$ cat config.mk
export PLATFORM = ihp-sg13g2
export DESIGN_NAME = uart_tx_sched
export DESIGN_NICKNAME = d
export VERILOG_FILES = /design/src/rtl/uart_tx_sched_pkg.sv /design/src/rtl/rr_arb2.sv /design/src/rtl/uart_tx_sched.sv
export SDC_FILE = /design/constraint.sdc
export NUM_CORES = 1
export LEC_CHECK = 0
export ABC_AREA = 1
export ABC_CLOCK_PERIOD_IN_PS = 1000
export CORE_MARGIN = 20
export CORE_UTILIZATION = 30
export CTS_BUF_LIST = sg13g2_buf_4 sg13g2_buf_8 sg13g2_buf_16
export CTS_CLUSTER_DIAMETER = 120
export DETAILED_ROUTE_END_ITERATION = 6
export DONT_BUFFER_PORTS = 1
export PLACE_DENSITY = 0.57
export SKIP_LAST_GASP = 1
export SYNTH_ARGS = -nofsm -noshare
export SYNTH_HDL_FRONTEND = slang
export SYNTH_SLANG_ARGS = --single-unit
$ cat constraint.sdc
create_clock -name CLK -period 1 [get_ports CLK]
set_input_delay 0.05 -clock CLK [delete_from_list [all_inputs] [get_ports CLK]]
set_output_delay 0.05 -clock CLK [all_outputs]
set_load 0.02 [all_outputs]
$ cat src/rtl/uart_tx_sched_pkg.sv
// Shared types and constants for the UART TX scheduler.
// Channel ids, byte counts and the scheduler state encoding.
package uart_tx_sched_pkg;

  typedef enum logic [1:0] {
    ST_IDLE,
    ST_SEND,
    ST_WAIT_BUSY,
    ST_WAIT_DONE
  } state_e;

  localparam logic CH_RF  = 1'b0;
  localparam logic CH_ALU = 1'b1;

  localparam logic [1:0] BYTES_RF  = 2'd1;
  localparam logic [1:0] BYTES_ALU = 2'd2;

endpackage

$ cat src/rtl/rr_arb2.sv
// Two-way round-robin arbiter: combinational grant,
// registered pointer to the last granted channel.
module rr_arb2
  import uart_tx_sched_pkg::*;
(
  input  logic       clk_i,
  input  logic       rst_i,
  input  logic [1:0] req_i,
  input  logic       take_i,
  output logic       gnt_vld_o,
  output logic       gnt_ch_o
);

  logic last_q, last_d;

  always_comb begin
    gnt_vld_o = |req_i;
    gnt_ch_o  = CH_RF;
    unique case (req_i)
      2'b11:   gnt_ch_o = ~last_q;
      2'b10:   gnt_ch_o = CH_ALU;
      default: gnt_ch_o = CH_RF;
    endcase
    last_d = (take_i && gnt_vld_o) ? gnt_ch_o : last_q;
  end

  // Reset to ALU so RF wins the first tie.
  always_ff @(posedge clk_i or posedge rst_i) begin
    if (rst_i) last_q <= CH_ALU;
    else       last_q <= last_d;
  end

endmodule

$ cat src/rtl/uart_tx_sched.sv
// Shares one UART transmitter between RF (1 byte) and ALU (2 bytes)
// requesters, with a watchdog on the transmitter busy handshake.
module uart_tx_sched
  import uart_tx_sched_pkg::*;
#(
  parameter int DATA_WIDTH = 8,
  parameter int BUSY_TO    = 16
) (
  input  logic                    CLK,
  input  logic                    RST,
  input  logic [DATA_WIDTH-1:0]   RF_RD_DATA,
  input  logic                    RF_RD_VLD,
  output logic                    RF_ACK,
  input  logic [2*DATA_WIDTH-1:0] ALU_OUT,
  input  logic                    ALU_OUT_VLD,
  output logic                    ALU_ACK,
  input  logic                    TX_BUSY,
  output logic [DATA_WIDTH-1:0]   TX_P_DATA,
  output logic                    TX_D_VLD,
  output logic                    SCHED_BUSY,
  output logic                    TO_ERR,
  input  logic                    TO_ERR_CLR
);

  localparam int HW  = 2 * DATA_WIDTH;
  localparam int WDW = $clog2(BUSY_TO);
  localparam logic [WDW-1:0] WD_MAX = WDW'(BUSY_TO - 1);

  state_e                state_q, state_d;
  logic [HW-1:0]         hold_q, hold_d;
  logic [1:0]            nbytes_q, nbytes_d;
  logic [1:0]            bcnt_q, bcnt_d;
  logic [WDW-1:0]        wd_q, wd_d;
  logic                  rf_ack_q, rf_ack_d;
  logic                  alu_ack_q, alu_ack_d;
  logic [DATA_WIDTH-1:0] tx_data_q, tx_data_d;
  logic                  tx_vld_q, tx_vld_d;
  logic                  busy_q, busy_d;
  logic                  to_err_q, to_err_d;

  logic                  gnt_vld;
  logic                  gnt_ch;
  logic                  take;
  logic                  to_set;
  logic [DATA_WIDTH-1:0] cur_byte;

  assign take = (state_q == ST_IDLE);

  rr_arb2 u_arb (
    .clk_i     (CLK),
    .rst_i     (RST),
    .req_i     ({ALU_OUT_VLD, RF_RD_VLD}),
    .take_i    (take),
    .gnt_vld_o (gnt_vld),
    .gnt_ch_o  (gnt_ch)
  );

  assign cur_byte = bcnt_q[0] ? hold_q[HW-1:DATA_WIDTH]
                              : hold_q[DATA_WIDTH-1:0];

  always_comb begin
    state_d   = state_q;
    hold_d    = hold_q;
    nbytes_d  = nbytes_q;
    bcnt_d    = bcnt_q;
    wd_d      = wd_q;
    rf_ack_d  = 1'b0;
    alu_ack_d = 1'b0;
    tx_data_d = tx_data_q;
    tx_vld_d  = 1'b0;
    to_set    = 1'b0;
    unique case (state_q)
      ST_IDLE: begin
        if (gnt_vld) begin
          bcnt_d  = '0;
          state_d = ST_SEND;
          if (gnt_ch == CH_RF) begin
            hold_d   = {{DATA_WIDTH{1'b0}}, RF_RD_DATA};
            nbytes_d = BYTES_RF;
            rf_ack_d = 1'b1;
          end else begin
            hold_d    = ALU_OUT;
            nbytes_d  = BYTES_ALU;
            alu_ack_d = 1'b1;
          end
        end
      end
      ST_SEND: begin
        if (!TX_BUSY) begin
          tx_data_d = cur_byte;
          tx_vld_d  = 1'b1;
          wd_d      = '0;
          state_d   = ST_WAIT_BUSY;
        end
      end
      ST_WAIT_BUSY: begin
        if (TX_BUSY) begin
          state_d = ST_WAIT_DONE;
        end else if (wd_q == WD_MAX) begin
          // Transmitter never acknowledged: abandon the rest.
          to_set  = 1'b1;
          state_d = ST_IDLE;
        end else begin
          wd_d = wd_q + 1'b1;
        end
      end
      ST_WAIT_DONE: begin
        if (!TX_BUSY) begin
          bcnt_d  = bcnt_q + 2'd1;
          state_d = (bcnt_q + 2'd1 < nbytes_q) ? ST_SEND : ST_IDLE;
        end
      end
      default: state_d = ST_IDLE;
    endcase
    to_err_d = (to_err_q & ~TO_ERR_CLR) | to_set;
    busy_d   = (state_d != ST_IDLE);
  end

  always_ff @(posedge CLK or posedge RST) begin
    if (RST) begin
      state_q   <= ST_IDLE;
      hold_q    <= '0;
      nbytes_q  <= '0;
      bcnt_q    <= '0;
      wd_q      <= '0;
      rf_ack_q  <= 1'b0;
      alu_ack_q <= 1'b0;
      tx_data_q <= '0;
      tx_vld_q  <= 1'b0;
      busy_q    <= 1'b0;
      to_err_q  <= 1'b0;
    end else begin
      state_q   <= state_d;
      hold_q    <= hold_d;
      nbytes_q  <= nbytes_d;
      bcnt_q    <= bcnt_d;
      wd_q      <= wd_d;
      rf_ack_q  <= rf_ack_d;
      alu_ack_q <= alu_ack_d;
      tx_data_q <= tx_data_d;
      tx_vld_q  <= tx_vld_d;
      busy_q    <= busy_d;
      to_err_q  <= to_err_d;
    end
  end

  assign RF_ACK     = rf_ack_q;
  assign ALU_ACK    = alu_ack_q;
  assign TX_P_DATA  = tx_data_q;
  assign TX_D_VLD   = tx_vld_q;
  assign SCHED_BUSY = busy_q;
  assign TO_ERR     = to_err_q;

endmodule
; After elaboration in Yosys (flattened, before gate mapping)
; Cells that the tools add are included.
[word_totals]
regBits = 40
inputBits = 30
output_inout_bits = 13
elab_cells = 70
[classes]
n_addsub = 2
n_lt_le_gt_ge = 1
n_eq_ne = 11
mux = 29
bitwise = 5
n_reduce_logical = 10
[ops]
columns = cell, n
row1 = 16-bit 2-to-1 mux, 1
row2 = 2-bit 2-to-1 mux, 8
row3 = 1-bit 2-to-1 mux, 12
row4 = 4-bit 2-to-1 mux, 3
row5 = 2-bit != test (second input constant), 5
row6 = 2-bit == test (second input constant), 4
row7 = 8-bit 2-to-1 mux, 1
row8 = 2-bit case mux with 4 select lines, 1
row9 = 4-bit case mux with 2 select lines, 1
row10 = 2-bit nonzero test, 3
row11 = 4-bit by 1-bit adder with 4-bit output (second input constant), 1
row12 = 4-bit == test (second input constant), 1
row13 = 2-bit case mux with 2 select lines, 1
row14 = 2-bit AND reduction, 2
row15 = 4-bit AND reduction, 1
row16 = 1-bit inverter, 3
row17 = 3-bit AND reduction, 1
row18 = 2-bit by 1-bit adder with 2-bit output (second input constant), 1
row19 = 2-bit by 1-bit == test with 1-bit output (second input constant), 1
row20 = 2-bit logical NOT, 1
row21 = 2-bit less-than comparator, 1
row22 = 1-bit case mux with 2 select lines, 1
row23 = 2-bit OR reduction, 1
row24 = 1-bit bitwise AND, 1
row25 = 2 further kinds, 2

; Longest topological paths before layout
; Gate-level depths: netlist (run 1).
[depth]
depth_word = 6
mapped_depth = 8
ltp_nobuf = 8

; By module
; Synthesis (run 1) repeated with hierarchy kept, for this count alone.
[unflattened]
hier_cells = 211
area_unflattened_um2 = 3356.6
[by_module_without_submodules]
columns = mod, instances, cells_per_inst, area_per_inst_um2
row1 = uart_tx_sched, 1, 201, 3229.6
row2 = rr_arb2, 1, 10, 127.0

; Worst setup path after synthesis (run 1)
; OpenSTA, ideal clock, no wires.
[synth_path]
kind = register -> register
from = register state_q[0]
to = register tx_data_q[0], in the netlist TX_P_DATA[0]
setup_time_ps = 121
t_arrival_ps = 745
t_required_ps = 879
slack_ps = 134
stages_incl_launch_ff = 6
path_buffers = 1
cell_sequence = dfrbpq_1 > inv_4 > nor3_2 > buf_8 > nor2_2 > a21oi_2
[synth_between]
elab_chain_cells = 2
[synth_lines]
columns = element, line
row1 = from (decl), uart_tx_sched.sv:29  ; state_e state_q, state_d;
row2 = from (signal assigned), uart_tx_sched.sv:133  ; state_q <= state_d;
row3 = 2-bit by 1-bit == test with 1-bit output, uart_tx_sched.sv:72  ; unique case (state_q)
row4 = 2-bit AND reduction (no source line), -
row5 = to (signal assigned), uart_tx_sched.sv:140  ; tx_data_q <= tx_data_d;
row6 = to (decl), uart_tx_sched.sv:36  ; logic [DATA_WIDTH-1:0] tx_data_q, tx_data_d;
; No other way between the ends.
; A chain may end at the register's enable or synchronous reset.

; Worst setup path in the final report (run 1)
[layout_path]
from = register state_q[0]
to = register hold_q[3]
[layout_between]
elab_chain_cells = 2
[layout_lines]
columns = element, line
row1 = 2-bit logical NOT, uart_tx_sched.sv:72
row2 = 2-bit AND reduction (no source line), -
row3 = to (signal assigned), uart_tx_sched.sv:134  ; hold_q <= hold_d;
row4 = to (decl), uart_tx_sched.sv:30  ; logic [HW-1:0] hold_q, hold_d;
; No other way between the ends.

==> summary.json, run 1 <==
{
  "final.min_clock_period_ns": 0.925,
  "worstPathCellList": "nor2_2 > o21ai_1 > buf_2 > a22oi_1 > o21ai_1",
  "type_of_the_worst_setup_path": "flip-flop to flip-flop",
  "gp_congestion": 0.520,
  "worst_slew_margin_rel_pct": 88.4,
  "cell_type_with_the_highest_aggregate_area_in_the_netlist": "sg13g2_dfrbpq_1",
  "antenna_violations_before_repair": 0,
  "vias": 1465,
  "postSynthAreaPerCell_um2": 16.6,
  "maximum_root_to_sink_buffer_count": 2,
  "share_seq_of_total_power_pct": 64.1,
  "route.antenna.remaining_nets": 0,
  "worstHoldPathType": "input port to flip-flop",
  "fmax_mhz": 1080,
  "globalRouteTotalUtil_pct": 4.25,
  "grt_first_pass_wirelength_um": 9840,
  "worstReg2RegEnd": "hold_q[3]",
  "ys_seq_area_share_pct": 59.0,
  "insertion_delay_ns": 0.22,
  "cts_tree": "done",
  "critPathSlowestCell": "sg13g2_dfrbpq_2",
  "number_of_max_fanout_violations_in_the_final_report": 0,
  "total_power_uw": 5390,
  "drive_gt1_share_pct": 12.8,
  "worstSetupEndpointType": "flip-flop",
  "synth_cell_type_count": 22,
  "synth_commonest_cells": "40 x sg13g2_dfrbpq_1, 32 x sg13g2_nand2_1, 29 x sg13g2_inv_1",
  "skew_ns": 0.00549,
  "crit_path_max_incr_delay_ns": 0.22,
  "synth_top_cells_by_area": "sg13g2_dfrbpq_1 59%, sg13g2_nand2_1 7.0%, sg13g2_o21ai_1 5.2%",
  "power.internal_uw": 3960,
  "rr_worst_depth": 5,
  "fin_nets": 282,
  "cellLeakagePower_uw": 0.437,
  "timing.setup.tns_ns": 0,
  "worstReg2RegStart": "state_q[0]",
  "startpoint_type": "flip-flop",
  "swShare_pct": 26.5,
  "total_grt_overflow": 0,
  "die_h_um": 145,
  "setup_repair_after_global_routing_missed_its_margin": "true",
  "io_buffer_count": 0,
  "power.clock.fraction_pct": 12.6,
  "postSynthNetCount": 230,
  "place.detailed.hpwl_um": 4610,
  "setup_slack_of_the_critical_path_after_layout_ns": 0.0754,
  "pre_cts_ws_ns": 0.0265,
  "yosys_most_used_dff": "sg13g2_dfrbpq_1",
  "worstMarginPinSlew_ns": 0.292,
  "drv_slew": 0,
  "nWellTaps": 0,
  "detail_route.wl_per_cell_um": 25.7,
  "layout_cell_area_excl_fill_um2": 3990,
  "avgViaCountPerCell": 5.86,
  "clock_tree.root_cell": "sg13g2_buf_4",
  "critical_path_peak_fanout": 8,
  "die_extent_in_x_um": 145,
  "worst_hold_slack_ns": 0.0227,
  "die_area_um2": 21100,
  "cts.clk_slew.worst_paths_ns": 0.04,
  "synth_top_area_share_pct": 59.0,
  "hold_end": "TO_ERR",
  "worst_path_most_repeated_cell": "sg13g2_o21ai_1",
  "cts_max_level": 3,
  "hold_path.startpoint": "TX_BUSY",
  "total_switching_power_uw": 1430,
  "mappedNetlistArea_um2": 3320,
  "drt_iter0_drc": 81,
  "synth_warnings": 1,
  "area_growth_syn_to_layout_pct": 20.0,
  "grt_max_degree": 9,
  "dpl-instance-area_um2": 3400,
  "drcViolationCount": 0,
  "drt_pre_antenna_iters": 4,
  "wirelength_um": 6420,
  "core_area_um2": 10700,
  "reg2reg_slack_ns": 0.08,
  "clock_sinks": 40,
  "syn_inst": 200,
  "power.combinational.fraction_pct": 23.3,
  "power_density_cells_nw_per_um2": 1350,
  "ys_seq_elements": 40,
  "outcome": "finished clean",
  "timing.final.crit_share_pct": 92.5,
  "num_antenna_cells": 0,
  "floorplan.io_pins": 43,
  "crit_arrival_ns": 1.03,
  "final-hold-violation-count": 0,
  "finalSetupViolCount": 0,
  "max-vdd-ir-drop_v": 0.00730,
  "placementRows": 27,
  "max_cap_viols": 0,
  "numCtsBuffers": 9,
  "floorplan.initialDensity_pct": 31.1,
  "hold-path-cell-count": 3,
  "top_count_cell_post_synth": "sg13g2_dfrbpq_1",
  "timing.critical_path.required_ns": 1.11,
  "number_of_global_route_vias_before_repair": 1518
}
==> state kept, by name, indices dropped and copies added, names as in the netlist <==
signal,count
wd_q,4
ALU_ACK,1
SCHED_BUSY,1
hold_q,16
bcnt_q,2
state_q,2
nbytes_q,2
u_arb.last_q,1
TX_D_VLD,1
TX_P_DATA,8
RF_ACK,1
TO_ERR,1
==> layer usage <==
layer / track usage (%) / vias up / wire length [um]
Metal1: - / 778 / -
Metal2: 10.6 / 674 / 3420
Metal3: 6.81 / 13 / 2970
Metal4: 0 / 0 / 31
Metal5: 0 / - / 0
==> layout make-up <==
cell class	instances	area (um2)
Fill cell	701	6690
Timing Repair Buffer	47	611
Multi-Input combinational cell	122	1090
Inverter	32	189
Sequential cell	40	1960
Clock buffer	9	131
==> how the worst max path moves through the flow <==
stage | startpoint | to | cells past startpoint
floorplan | RST | ALU_ACK | 1
finish | state_q[0] | hold_q[3] | 5
global placement | state_q[0] | hold_q[11] | 4
global route | state_q[0] | hold_q[2] | 5
CTS | state_q[0] | hold_q[6] | 5
detailed placement | state_q[0] | hold_q[6] | 5
==> through the flow <==
| step | instances | utilization, % |
|---|---|---|
| CTS | 245 | 36.9 |
| finish | 250 | 37.3 |
| global placement | 211 | 31.8 |
| floorplan | 200 | - |
| detailed placement | 211 | 31.8 |
| global route | 250 | 37.3 |
==> power by group through the flow <==
stage	Clock, uW	Sequential [uW]	Combinational [uW]
2_1_floorplan	0	3370	957
4_1_cts	700	3470	1230
3_3_place_gp	0	3490	1140
6_report	679	3450	1260
3_5_place_dp	0	3490	1160
5_1_grt	762	3520	1410
==> cells by family (layout without fill, tap and decap cells) <==
| kind of cell | Yosys count | in the layout | share of synthesized area, % |
|---|---|---|---|
| flops | 40 | 40 | 59.0 |
| compound gates | 48 | 48 | 14.8 |
| buf+inv | 38 | 88 | 8.08 |
| xor+xnor | 1 | 1 | 0.437 |
| simple gates | 73 | 73 | 17.7 |
==> cells in the final DEF, fill, tap and decap left out, types with 7 or more instances in the layout <==
cell type | netlist | routed
sg13g2_dfrbpq_1 | 40 | 38
sg13g2_nand2_1 | 32 | 32
sg13g2_inv_1 | 29 | 28
sg13g2_dlygate4sd3_1 | 0 | 26
sg13g2_nor2_1 | 20 | 20
sg13g2_o21ai_1 | 19 | 19
sg13g2_buf_1 | 1 | 13
sg13g2_a21oi_1 | 11 | 11
sg13g2_buf_4 | 0 | 10
sg13g2_a21o_1 | 9 | 9
sg13g2_nand3_1 | 8 | 8
sg13g2_a22oi_1 | 7 | 7
==> critical path, delay by kind of cell (launching register included) <==
family / cells / cell delay (ns)
AOI/OAI and AO/OA: 3 / 0.33
DFF: 1 / 0.22
buffers and inverters: 1 / 0.18
and+or+nand+nor: 1 / 0.08
==> what timing repair did <==
action	CTS	global route
hold buffers	25	1
setup buffers	0	4
gates resized for setup	0	4
hold endpoints to repair	17	1
setup endpoints to repair	0	20
No activity file was read; power rests on OpenSTA's default activity.
==> run 2, diff against run 1 <==
--- a/config.mk
+++ b/config.mk
@@ -5,7 +5,6 @@
 export SDC_FILE = /design/constraint.sdc
 export NUM_CORES = 1
 export LEC_CHECK = 0
-export ABC_AREA = 1
 export ABC_CLOCK_PERIOD_IN_PS = 1000
 export CORE_MARGIN = 20
 export CORE_UTILIZATION = 30
==> run 2 against run 1 <==
Compared with the run above: total power decreased by 3.7%; critical path type unchanged; critical endpoint is now wd_q[2]; global-route usage decreased by 0.15 points; largest power group unchanged; combinational power decreased by 8%; fmax decreased by 0.97%; final area decreased by 2.0%; clock-buffer cell count unchanged; wire length decreased by 3.0%; utilization decreased by 0.93 points; clock skew decreased by 0.0017 ns; non-clock buffer count increased by 4.
==> summary.json, run 2 <==
{
  "reg2reg_slack": {"value": 0.07, "unit": "ns", "change": "was 0.08 ns"},
  "avgViaCountPerCell": {"value": 6.11, "change": "was 5.86"},
  "drive_gt1_share": {"value": 7.49, "unit": "%", "change": "was 12.8%"},
  "wirelength": {"value": 6230, "unit": "um", "change": "was 6420 um"},
  "die_extent_in_x": {"value": 146, "unit": "um", "change": "was 145 um"},
  "route.antenna.remaining_nets": {"value": 0, "change": "unchanged"},
  "cts_tree": {"value": "done", "change": "unchanged"},
  "worstReg2RegStart": {"value": "state_q[1]", "change": "was state_q[0]"},
  "mostFrequentLayoutCell": {"value": "sg13g2_dfrbpq_1", "change": "unchanged"},
  "final-hold-violation-count": {"value": 0, "change": "unchanged"},
  "startpoint_type": {"value": "flip-flop", "change": "unchanged"},
  "num_antenna_cells": {"value": 0, "change": "unchanged"},
  "fin_nets": {"value": 259, "change": "was 282"},
  "cell_type_with_the_highest_aggregate_area_in_the_netlist": {"value": "sg13g2_dfrbpq_1", "change": "unchanged"},
  "hold_path.startpoint": {"value": "TX_BUSY", "change": "unchanged"},
  "grt_first_pass_wirelength": {"value": 9440, "unit": "um", "change": "was 9840 um"},
  "drt_pre_antenna_iters": {"value": 4, "change": "unchanged"},
  "fmax": {"value": 1070, "unit": "MHz", "change": "was 1080 MHz"},
  "compound_cell_area_share_of_the_yosys_netlist": {"value": 16.3, "unit": "%", "change": "was 14.8%"},
  "rr_worst_depth": {"value": 5, "change": "unchanged"},
  "maximum_root_to_sink_buffer_count": {"value": 2, "change": "unchanged"},
  "timing.final.crit_share": {"value": 93.4, "unit": "%", "change": "was 92.5%"},
  "die_h": {"value": 146, "unit": "um", "change": "was 145 um"},
  "floorplan.io_pins": {"value": 43, "change": "unchanged"},
  "yosys.area_share.xor_xnor": {"value": 0.433, "unit": "%", "change": "was 0.437%"},
  "placementRows": {"value": 27, "change": "unchanged"},
  "worst_slew_margin_rel": {"value": 91.0, "unit": "%", "change": "was 88.4%"},
  "critical_path_peak_fanout": {"value": 7, "change": "was 8"},
  "outcome": {"value": "finished clean", "change": "unchanged"},
  "drcViolationCount": {"value": 0, "change": "unchanged"},
  "detail_route.wl_per_cell": {"value": 27.4, "unit": "um", "change": "was 25.7 um"},
  "core_area": {"value": 10700, "unit": "um2", "change": "about the same"},
  "crit_arrival": {"value": 1.02, "unit": "ns", "change": "was 1.03 ns"},
  "synth_simple_gate_area_share": {"value": 15.4, "unit": "%", "change": "was 17.7%"},
  "largest_register": {"value": "hold_q", "change": "unchanged"},
  "synth_warnings": {"value": 1, "change": "unchanged"},
  "synth_top_cells_by_area": {"value": "sg13g2_dfrbpq_1 58%, sg13g2_nand2_1 5.8%, sg13g2_a22oi_1 5.2%", "change": "was sg13g2_dfrbpq_1 59%, sg13g2_nand2_1 7.0%, sg13g2_o21ai_1 5.2%"},
  "io_buffer_count": {"value": 0, "change": "unchanged"},
  "synth_cell_type_count": {"value": 29, "change": "was 22"},
  "vias": {"value": 1387, "change": "was 1465"},
  "endpoint": {"value": "wd_q[2]", "change": "was hold_q[3]"},
  "nWellTaps": {"value": 0, "change": "unchanged"},
  "drt_iter0_drc": {"value": 49, "change": "was 81"},
  "numCtsBuffers": {"value": 9, "change": "unchanged"},
  "floorplan.initialDensity": {"value": 31.3, "unit": "%", "change": "was 31.1%"},
  "final.min_clock_period": {"value": 0.934, "unit": "ns", "change": "was 0.925 ns"},
  "worstReg2RegEnd": {"value": "wd_q[2]", "change": "was hold_q[3]"},
  "timing.critical_path.required": {"value": 1.09, "unit": "ns", "change": "was 1.11 ns"},
  "number_of_max_fanout_violations_in_the_final_report": {"value": 0, "change": "unchanged"},
  "n_fill_cell": {"value": 684, "change": "was 701"},
  "number_of_global_route_vias_before_repair": {"value": 1407, "change": "was 1518"},
  "finalSetupViolCount": {"value": 0, "change": "unchanged"},
  "ys_seq_elements": {"value": 40, "change": "unchanged"},
  "postSynthNetCount": {"value": 209, "change": "was 230"},
  "clock_sinks": {"value": 40, "change": "unchanged"},
  "drv_slew": {"value": 0, "change": "unchanged"},
  "insertion_delay": {"value": 0.23, "unit": "ns", "change": "was 0.22 ns"},
  "crit_path_start": {"value": "state_q[1]", "change": "was state_q[0]"},
  "total_grt_overflow": {"value": 0, "change": "unchanged"},
  "max_cap_viols": {"value": 0, "change": "unchanged"},
  "area_growth_syn_to_layout": {"value": 16.4, "unit": "%", "change": "was 20.0%"},
  "yosys-mux-area-fraction": {"value": 0, "unit": "%", "change": "unchanged"},
  "worstHoldPathType": {"value": "input port to flip-flop", "change": "unchanged"},
  "worstMarginPinSlew": {"value": 0.226, "unit": "ns", "change": "was 0.292 ns"},
  "ys_seq_area_share": {"value": 58.4, "unit": "%", "change": "was 59.0%"},
  "postSynthAreaPerCell": {"value": 18.7, "unit": "um2", "change": "was 16.6 um2"},
  "power_density_cells": {"value": 1330, "unit": "nW/um2", "change": "was 1350 nW/um2"},
  "cts_max_level": {"value": 3, "change": "unchanged"},
  "gp_congestion": {"value": 0.514, "change": "was 0.520"},
  "cts.clk_slew.worst_paths": {"value": 0.04, "unit": "ns", "change": "about the same"},
  "top_count_cell_post_synth": {"value": "sg13g2_dfrbpq_1", "change": "unchanged"},
  "synth_top_area_share": {"value": 58.4, "unit": "%", "change": "was 59.0%"},
  "mostFrequentLayoutCells": {"value": "40 x sg13g2_dfrbpq_1, 27 x sg13g2_nand2_1, 27 x sg13g2_dlygate4sd3_1, 19 x sg13g2_buf_1, 18 x sg13g2_o21ai_1", "change": "was 38 x sg13g2_dfrbpq_1, 32 x sg13g2_nand2_1, 28 x sg13g2_inv_1, 26 x sg13g2_dlygate4sd3_1, 20 x sg13g2_nor2_1"},
  "yosys_most_used_dff": {"value": "sg13g2_dfrbpq_1", "change": "unchanged"},
  "die_area": {"value": 21200, "unit": "um2", "change": "was 21100 um2"},
  "synth_comb_area_leader": {"value": "compound AO/OA/AOI/OAI gates", "change": "was simple AND/OR/NAND/NOR gates"},
  "antenna_violations_before_repair": {"value": 0, "change": "unchanged"},
  "mappedNetlistArea": {"value": 3350, "unit": "um2", "change": "was 3320 um2"},
  "skew": {"value": 0.00380, "unit": "ns", "change": "was 0.00549 ns"},
  "worstSetupEndpointType": {"value": "flip-flop", "change": "unchanged"},
  "cellLeakagePower": {"value": 0.447, "unit": "uW", "change": "was 0.437 uW"},
  "clock_tree.root_cell": {"value": "sg13g2_buf_4", "change": "unchanged"},
  "final_core_util": {"value": 36.4, "unit": "%", "change": "was 37.3%"},
  "type_of_the_worst_setup_path": {"value": "flip-flop to flip-flop", "change": "unchanged"},
  "syn_inst": {"value": 179, "change": "was 200"},
  "globalRouteTotalUtil": {"value": 4.10, "unit": "%", "change": "was 4.25%"},
  "grt_max_degree": {"value": 9, "change": "unchanged"},
  "place.detailed.hpwl": {"value": 4630, "unit": "um", "change": "was 4610 um"},
  "worst_hold_slack": {"value": 0.0130, "unit": "ns", "change": "was 0.0227 ns"},
  "max-vdd-ir-drop": {"value": 0.0128, "unit": "V", "change": "was 0.00730 V"},
  "largest_register_ffs": {"value": 16, "change": "unchanged"},
  "synth_commonest_cells": {"value": "40 x sg13g2_dfrbpq_1, 27 x sg13g2_nand2_1, 18 x sg13g2_o21ai_1", "change": "was 40 x sg13g2_dfrbpq_1, 32 x sg13g2_nand2_1, 29 x sg13g2_inv_1"}
}
run 2: stage by stage:
stage | setup TNS (ns) | instance area, um2 | cells | setup WS [ns] | power [uW]
2_1_floorplan | 0 | 3350 | 179 | 0.0457 | 4320
3_3_place_gp | 0 | 3300 | 188 | 0.0601 | 4450
3_5_place_dp | 0 | 3300 | 188 | 0.0357 | 4470
4_1_cts | 0 | 3870 | 224 | 0.0281 | 5210
5_1_grt | -0.00491 | 3910 | 227 | -0.00491 | 5460
6_report | 0 | 3910 | 227 | 0.0664 | 5190
run 2: worst min path at each step:
stage | depth (start not counted) | to
after floorplan | 1 | TO_ERR
after global placement | 1 | TO_ERR
after detailed placement | 1 | TO_ERR
after CTS | 2 | state_q[1]
after global routing | 2 | state_q[1]
final | 2 | state_q[1]
run 2: cell type report:
| cell class | count | area [um2] | share of cell area (%) |
|---|---|---|---|
| clock buffer | 9 | 131 | 3.34 |
| inverter | 13 | 70.8 | 1.81 |
| multi-input combinational | 114 | 1090 | 27.8 |
| timing repair buffer | 51 | 659 | 16.9 |
| sequential | 40 | 1960 | 50.2 |
run 2: layer usage:
metal / vias up / GRT usage (%) / routed length (um)
Metal2: 625 / 10.5 / 3380
Metal5: - / 0 / 0
Metal3: 13 / 6.39 / 2810
Metal1: 749 / - / -
Metal4: 0 / 0 / 38
run 2: cell families (layout without fill, tap and decap cells):
kind of cell	after synthesis	count (layout)
flip-flops	40	40
AND/OR/NAND/NOR	59	59
buffers and inverters	25	73
XOR/XNOR	1	1
AO/OA/AOI/OAI	54	54
run 2: critical path: stages, from the launching register on:
cell and delay [ns]:
sg13g2_dfrbpq_1 0.21, sg13g2_buf_1 0.16, sg13g2_nor2b_2 0.17, sg13g2_buf_2 0.11, sg13g2_a21oi_1 0.06, sg13g2_a221oi_1 0.08
run 2: power by group:
group	internal (uW)	switching, uW	total, uW
sequential	3020	338	3360
clock	329	341	670
combinational	555	601	1160
run 2: what timing repair did:
action                                 CTS  global route
setup endpoints to repair                0             4
endpoints found under the hold margin   22             0
setup buffers                            0             3
hold buffers                            27             0
gates resized for setup                  0             2
==> run 3, diff against run 2 <==
--- a/config.mk
+++ b/config.mk
@@ -5,14 +5,15 @@
 export SDC_FILE = /design/constraint.sdc
 export NUM_CORES = 1
 export LEC_CHECK = 0
+export ABC_AREA = 1
 export ABC_CLOCK_PERIOD_IN_PS = 1000
 export CORE_MARGIN = 20
-export CORE_UTILIZATION = 30
+export CORE_UTILIZATION = 26
 export CTS_BUF_LIST = sg13g2_buf_4 sg13g2_buf_8 sg13g2_buf_16
 export CTS_CLUSTER_DIAMETER = 120
 export DETAILED_ROUTE_END_ITERATION = 6
 export DONT_BUFFER_PORTS = 1
-export PLACE_DENSITY = 0.57
+export PLACE_DENSITY = 0.52
 export SKIP_LAST_GASP = 1
 export SYNTH_ARGS = -nofsm -noshare
 export SYNTH_HDL_FRONTEND = slang
==> run 3 against run 2 <==
Compared with the run above: non-clock buffer count is 6 higher; total power is 5.0% higher; clock power is 1% higher; fmax is 0.27% higher; sequential share of layout area is 2.0 points lower; worst hold slack better by 0.011 ns; via count is 3.0% higher; largest cell class unchanged.
==> summary.json, run 3 (synthesis gave the netlist of run 1 again) <==
{
  "avgViaCountPerCell": {"value": 5.50, "change": "was 6.11"},
  "startpoint_type": {"value": "flip-flop", "change": "unchanged"},
  "type_of_the_worst_setup_path": {"value": "flip-flop to flip-flop", "change": "unchanged"},
  "route.antenna.remaining_nets": {"value": 0, "change": "unchanged"},
  "grt_max_degree": {"value": 9, "change": "unchanged"},
  "placementRows": {"value": 29, "change": "was 27"},
  "cellLeakagePower": {"value": 0.540, "unit": "uW", "change": "was 0.447 uW"},
  "dpl-instance-area": {"value": 3470, "unit": "um2", "change": "was 3300 um2"},
  "num_antenna_cells": {"value": 0, "change": "unchanged"},
  "hold_end": {"value": "TO_ERR", "change": "was state_q[1]"},
  "power_density_cells": {"value": 1340, "unit": "nW/um2", "change": "was 1330 nW/um2"},
  "critical_path_peak_fanout": {"value": 8, "change": "was 7"},
  "drt_pre_antenna_iters": {"value": 4, "change": "unchanged"},
  "layout_cell_area_excl_fill": {"value": 4070, "unit": "um2", "change": "was 3910 um2"},
  "globalRouteTotalUtil": {"value": 3.84, "unit": "%", "change": "was 4.10%"},
  "clock_tree.root_cell": {"value": "sg13g2_buf_4", "change": "unchanged"},
  "timing.final.crit_share": {"value": 93.1, "unit": "%", "change": "was 93.4%"},
  "mostFrequentLayoutCells": {"value": "40 x sg13g2_dfrbpq_1, 32 x sg13g2_nand2_1, 29 x sg13g2_inv_1, 25 x sg13g2_dlygate4sd3_1, 22 x sg13g2_buf_1", "change": "was 40 x sg13g2_dfrbpq_1, 27 x sg13g2_nand2_1, 27 x sg13g2_dlygate4sd3_1, 19 x sg13g2_buf_1, 18 x sg13g2_o21ai_1"},
  "grt_first_pass_wirelength": {"value": 9770, "unit": "um", "change": "was 9440 um"},
  "maximum_root_to_sink_buffer_count": {"value": 2, "change": "unchanged"},
  "worstReg2RegEnd": {"value": "bcnt_q[1]", "change": "was wd_q[2]"},
  "routedLengthmetal2": {"value": 3650, "unit": "um", "change": "was 3380 um"},
  "core_area": {"value": 12400, "unit": "um2", "change": "was 10700 um2"},
  "maxUsedRoutingLayer": {"value": "Metal4", "change": "unchanged"},
  "worstMarginPinSlew": {"value": 0.288, "unit": "ns", "change": "was 0.226 ns"},
  "fin_nets": {"value": 292, "change": "was 259"},
  "wirelength": {"value": 6540, "unit": "um", "change": "was 6230 um"},
  "number_of_max_fanout_violations_in_the_final_report": {"value": 0, "change": "unchanged"},
  "cts_max_level": {"value": 3, "change": "unchanged"},
  "power.combinational.fraction": {"value": 24.2, "unit": "%", "change": "was 22.3%"},
  "total_power": {"value": 5450, "unit": "uW", "change": "was 5190 uW"},
  "number_of_global_route_vias_before_repair": {"value": 1513, "change": "was 1407"},
  "rr_worst_depth": {"value": 5, "change": "unchanged"},
  "power.internal": {"value": 3990, "unit": "uW", "change": "was 3910 uW"},
  "largest_register": {"value": "hold_q", "change": "unchanged"},
  "detail_route.wl_per_cell": {"value": 25.2, "unit": "um", "change": "was 27.4 um"},
  "drive_gt1_share": {"value": 11.9, "unit": "%", "change": "was 7.49%"},
  "numPlacedInstances": {"value": 218, "change": "was 188"},
  "skew": {"value": 0.00483, "unit": "ns", "change": "was 0.00380 ns"},
  "cts_tree": {"value": "done", "change": "unchanged"},
  "insertion_delay": {"value": 0.23, "unit": "ns", "change": "about the same"},
  "floorplan.io_pins": {"value": 43, "change": "unchanged"},
  "fmax": {"value": 1070, "unit": "MHz", "change": "about the same"},
  "final.min_clock_period": {"value": 0.931, "unit": "ns", "change": "was 0.934 ns"},
  "cts.clk_slew.worst_paths": {"value": 0.04, "unit": "ns", "change": "about the same"},
  "reg2reg_slack": {"value": 0.07, "unit": "ns", "change": "about the same"},
  "hold-path-cell-count": {"value": 3, "change": "was 2"},
  "die_extent_in_x": {"value": 153, "unit": "um", "change": "was 146 um"},
  "largest_register_ffs": {"value": 16, "change": "unchanged"},
  "outcome": {"value": "finished clean", "change": "unchanged"},
  "total_grt_overflow": {"value": 0, "change": "unchanged"},
  "power.clock.fraction": {"value": 12.5, "unit": "%", "change": "was 12.9%"},
  "worst_hold_slack": {"value": 0.0236, "unit": "ns", "change": "was 0.0130 ns"},
  "gp_congestion": {"value": 0.507, "change": "was 0.514"},
  "timing.critical_path.required": {"value": 1.10, "unit": "ns", "change": "was 1.09 ns"},
  "worst_slew_margin_rel": {"value": 88.5, "unit": "%", "change": "was 91.0%"},
  "worstSetupEndpointType": {"value": "flip-flop", "change": "unchanged"},
  "hold_path.startpoint": {"value": "TX_BUSY", "change": "unchanged"},
  "setup_repair_after_global_routing_missed_its_margin": "true",
  "nWellTaps": {"value": 0, "change": "unchanged"},
  "numCtsBuffers": {"value": 9, "change": "unchanged"},
  "final_core_util": {"value": 32.9, "unit": "%", "change": "was 36.4%"},
  "io_buffer_count": {"value": 0, "change": "unchanged"},
  "finalSetupViolCount": {"value": 0, "change": "unchanged"},
  "detailroute.wirelength.metal4": {"value": 50, "unit": "um", "change": "was 38 um"},
  "share_seq_of_total_power": {"value": 63.4, "unit": "%", "change": "was 64.8%"},
  "final-hold-violation-count": {"value": 0, "change": "unchanged"},
  "clock_sinks": {"value": 40, "change": "unchanged"},
  "metal3RoutedLength": {"value": 2840, "unit": "um", "change": "was 2810 um"},
  "floorplan.initialDensity": {"value": 26.9, "unit": "%", "change": "was 31.3%"},
  "max-vdd-ir-drop": {"value": 0.00735, "unit": "V", "change": "was 0.0128 V"},
  "worstReg2RegStart": {"value": "state_q[0]", "change": "was state_q[1]"},
  "place.detailed.hpwl": {"value": 4960, "unit": "um", "change": "was 4630 um"},
  "crit_arrival": {"value": 1.04, "unit": "ns", "change": "was 1.02 ns"},
  "total_switching_power": {"value": 1460, "unit": "uW", "change": "was 1280 uW"},
  "die_h": {"value": 153, "unit": "um", "change": "was 146 um"},
  "vias": {"value": 1429, "change": "was 1387"},
  "antenna_violations_before_repair": {"value": 0, "change": "unchanged"},
  "mostFrequentLayoutCell": {"value": "sg13g2_dfrbpq_1", "change": "unchanged"},
  "max_cap_viols": {"value": 0, "change": "unchanged"},
  "drt_iter0_drc": {"value": 59, "change": "was 49"},
  "worstHoldPathType": {"value": "input port to flip-flop", "change": "unchanged"},
  "die_area": {"value": 23400, "unit": "um2", "change": "was 21200 um2"},
  "instances_no_fill": {"value": 260, "change": "was 227"},
  "drv_slew": {"value": 0, "change": "unchanged"},
  "swShare": {"value": 26.8, "unit": "%", "change": "was 24.7%"},
  "drcViolationCount": {"value": 0, "change": "unchanged"},
  "area_growth_syn_to_layout": {"value": 22.5, "unit": "%", "change": "was 16.4%"}
}
-- run 3: how the worst max path moves through the flow --
stage | start | endpoint | depth (start not counted)
3_3_place_gp | state_q[0] | hold_q[2] | 5
5_1_grt | state_q[0] | hold_q[4] | 5
4_1_cts | state_q[0] | hold_q[4] | 5
2_1_floorplan | RST | ALU_ACK | 1
3_5_place_dp | state_q[0] | hold_q[4] | 5
6_report | state_q[0] | bcnt_q[1] | 5
-- run 3: repair_timing --
item                                   4_1_cts  5_1_grt
gates resized for setup                      0        1
setup endpoints to repair                    0       12
hold buffers                                25        0
endpoints found under the hold margin       17        0
setup buffers                                0        8
-- run 3: power by group through the flow --
stage / combinational [uW] / clock, uW / sequential (uW)
floorplan: 957 / 0 / 3370
global placement: 1190 / 0 / 3490
detailed placement: 1200 / 0 / 3500
CTS: 1270 / 698 / 3470
global route: 1510 / 746 / 3520
finish: 1320 / 678 / 3450
-- run 3: critical path, stage by stage (launching register included) --
cell and delay [ns]:
sg13g2_dfrbpq_1 0.25, sg13g2_nor2_2 0.07, sg13g2_o21ai_1 0.13, sg13g2_buf_4 0.21
sg13g2_nand2_1 0.08, sg13g2_o21ai_1 0.08
-- run 3: through the flow --
step           setup slack [ns]  TNS [ns]
2_1_floorplan            0.0457         0
3_3_place_gp             0.0965         0
3_5_place_dp             0.0608         0
4_1_cts                  0.0454         0
5_1_grt                -0.00514  -0.00514
6_report                 0.0689         0
-- run 3: area by class of cell --
cell class	count	area, um2
multi-input combinational	122	1090
inverter	32	187
sequential	40	1960
clock buffer	9	131
fill	811	8300
timing repair buffer	57	699
-- run 3: metal layers --
metal	up-vias	track usage, %
Metal5	-	0
Metal4	0	0
Metal1	797	-
Metal2	621	9.77
Metal3	11	6.04
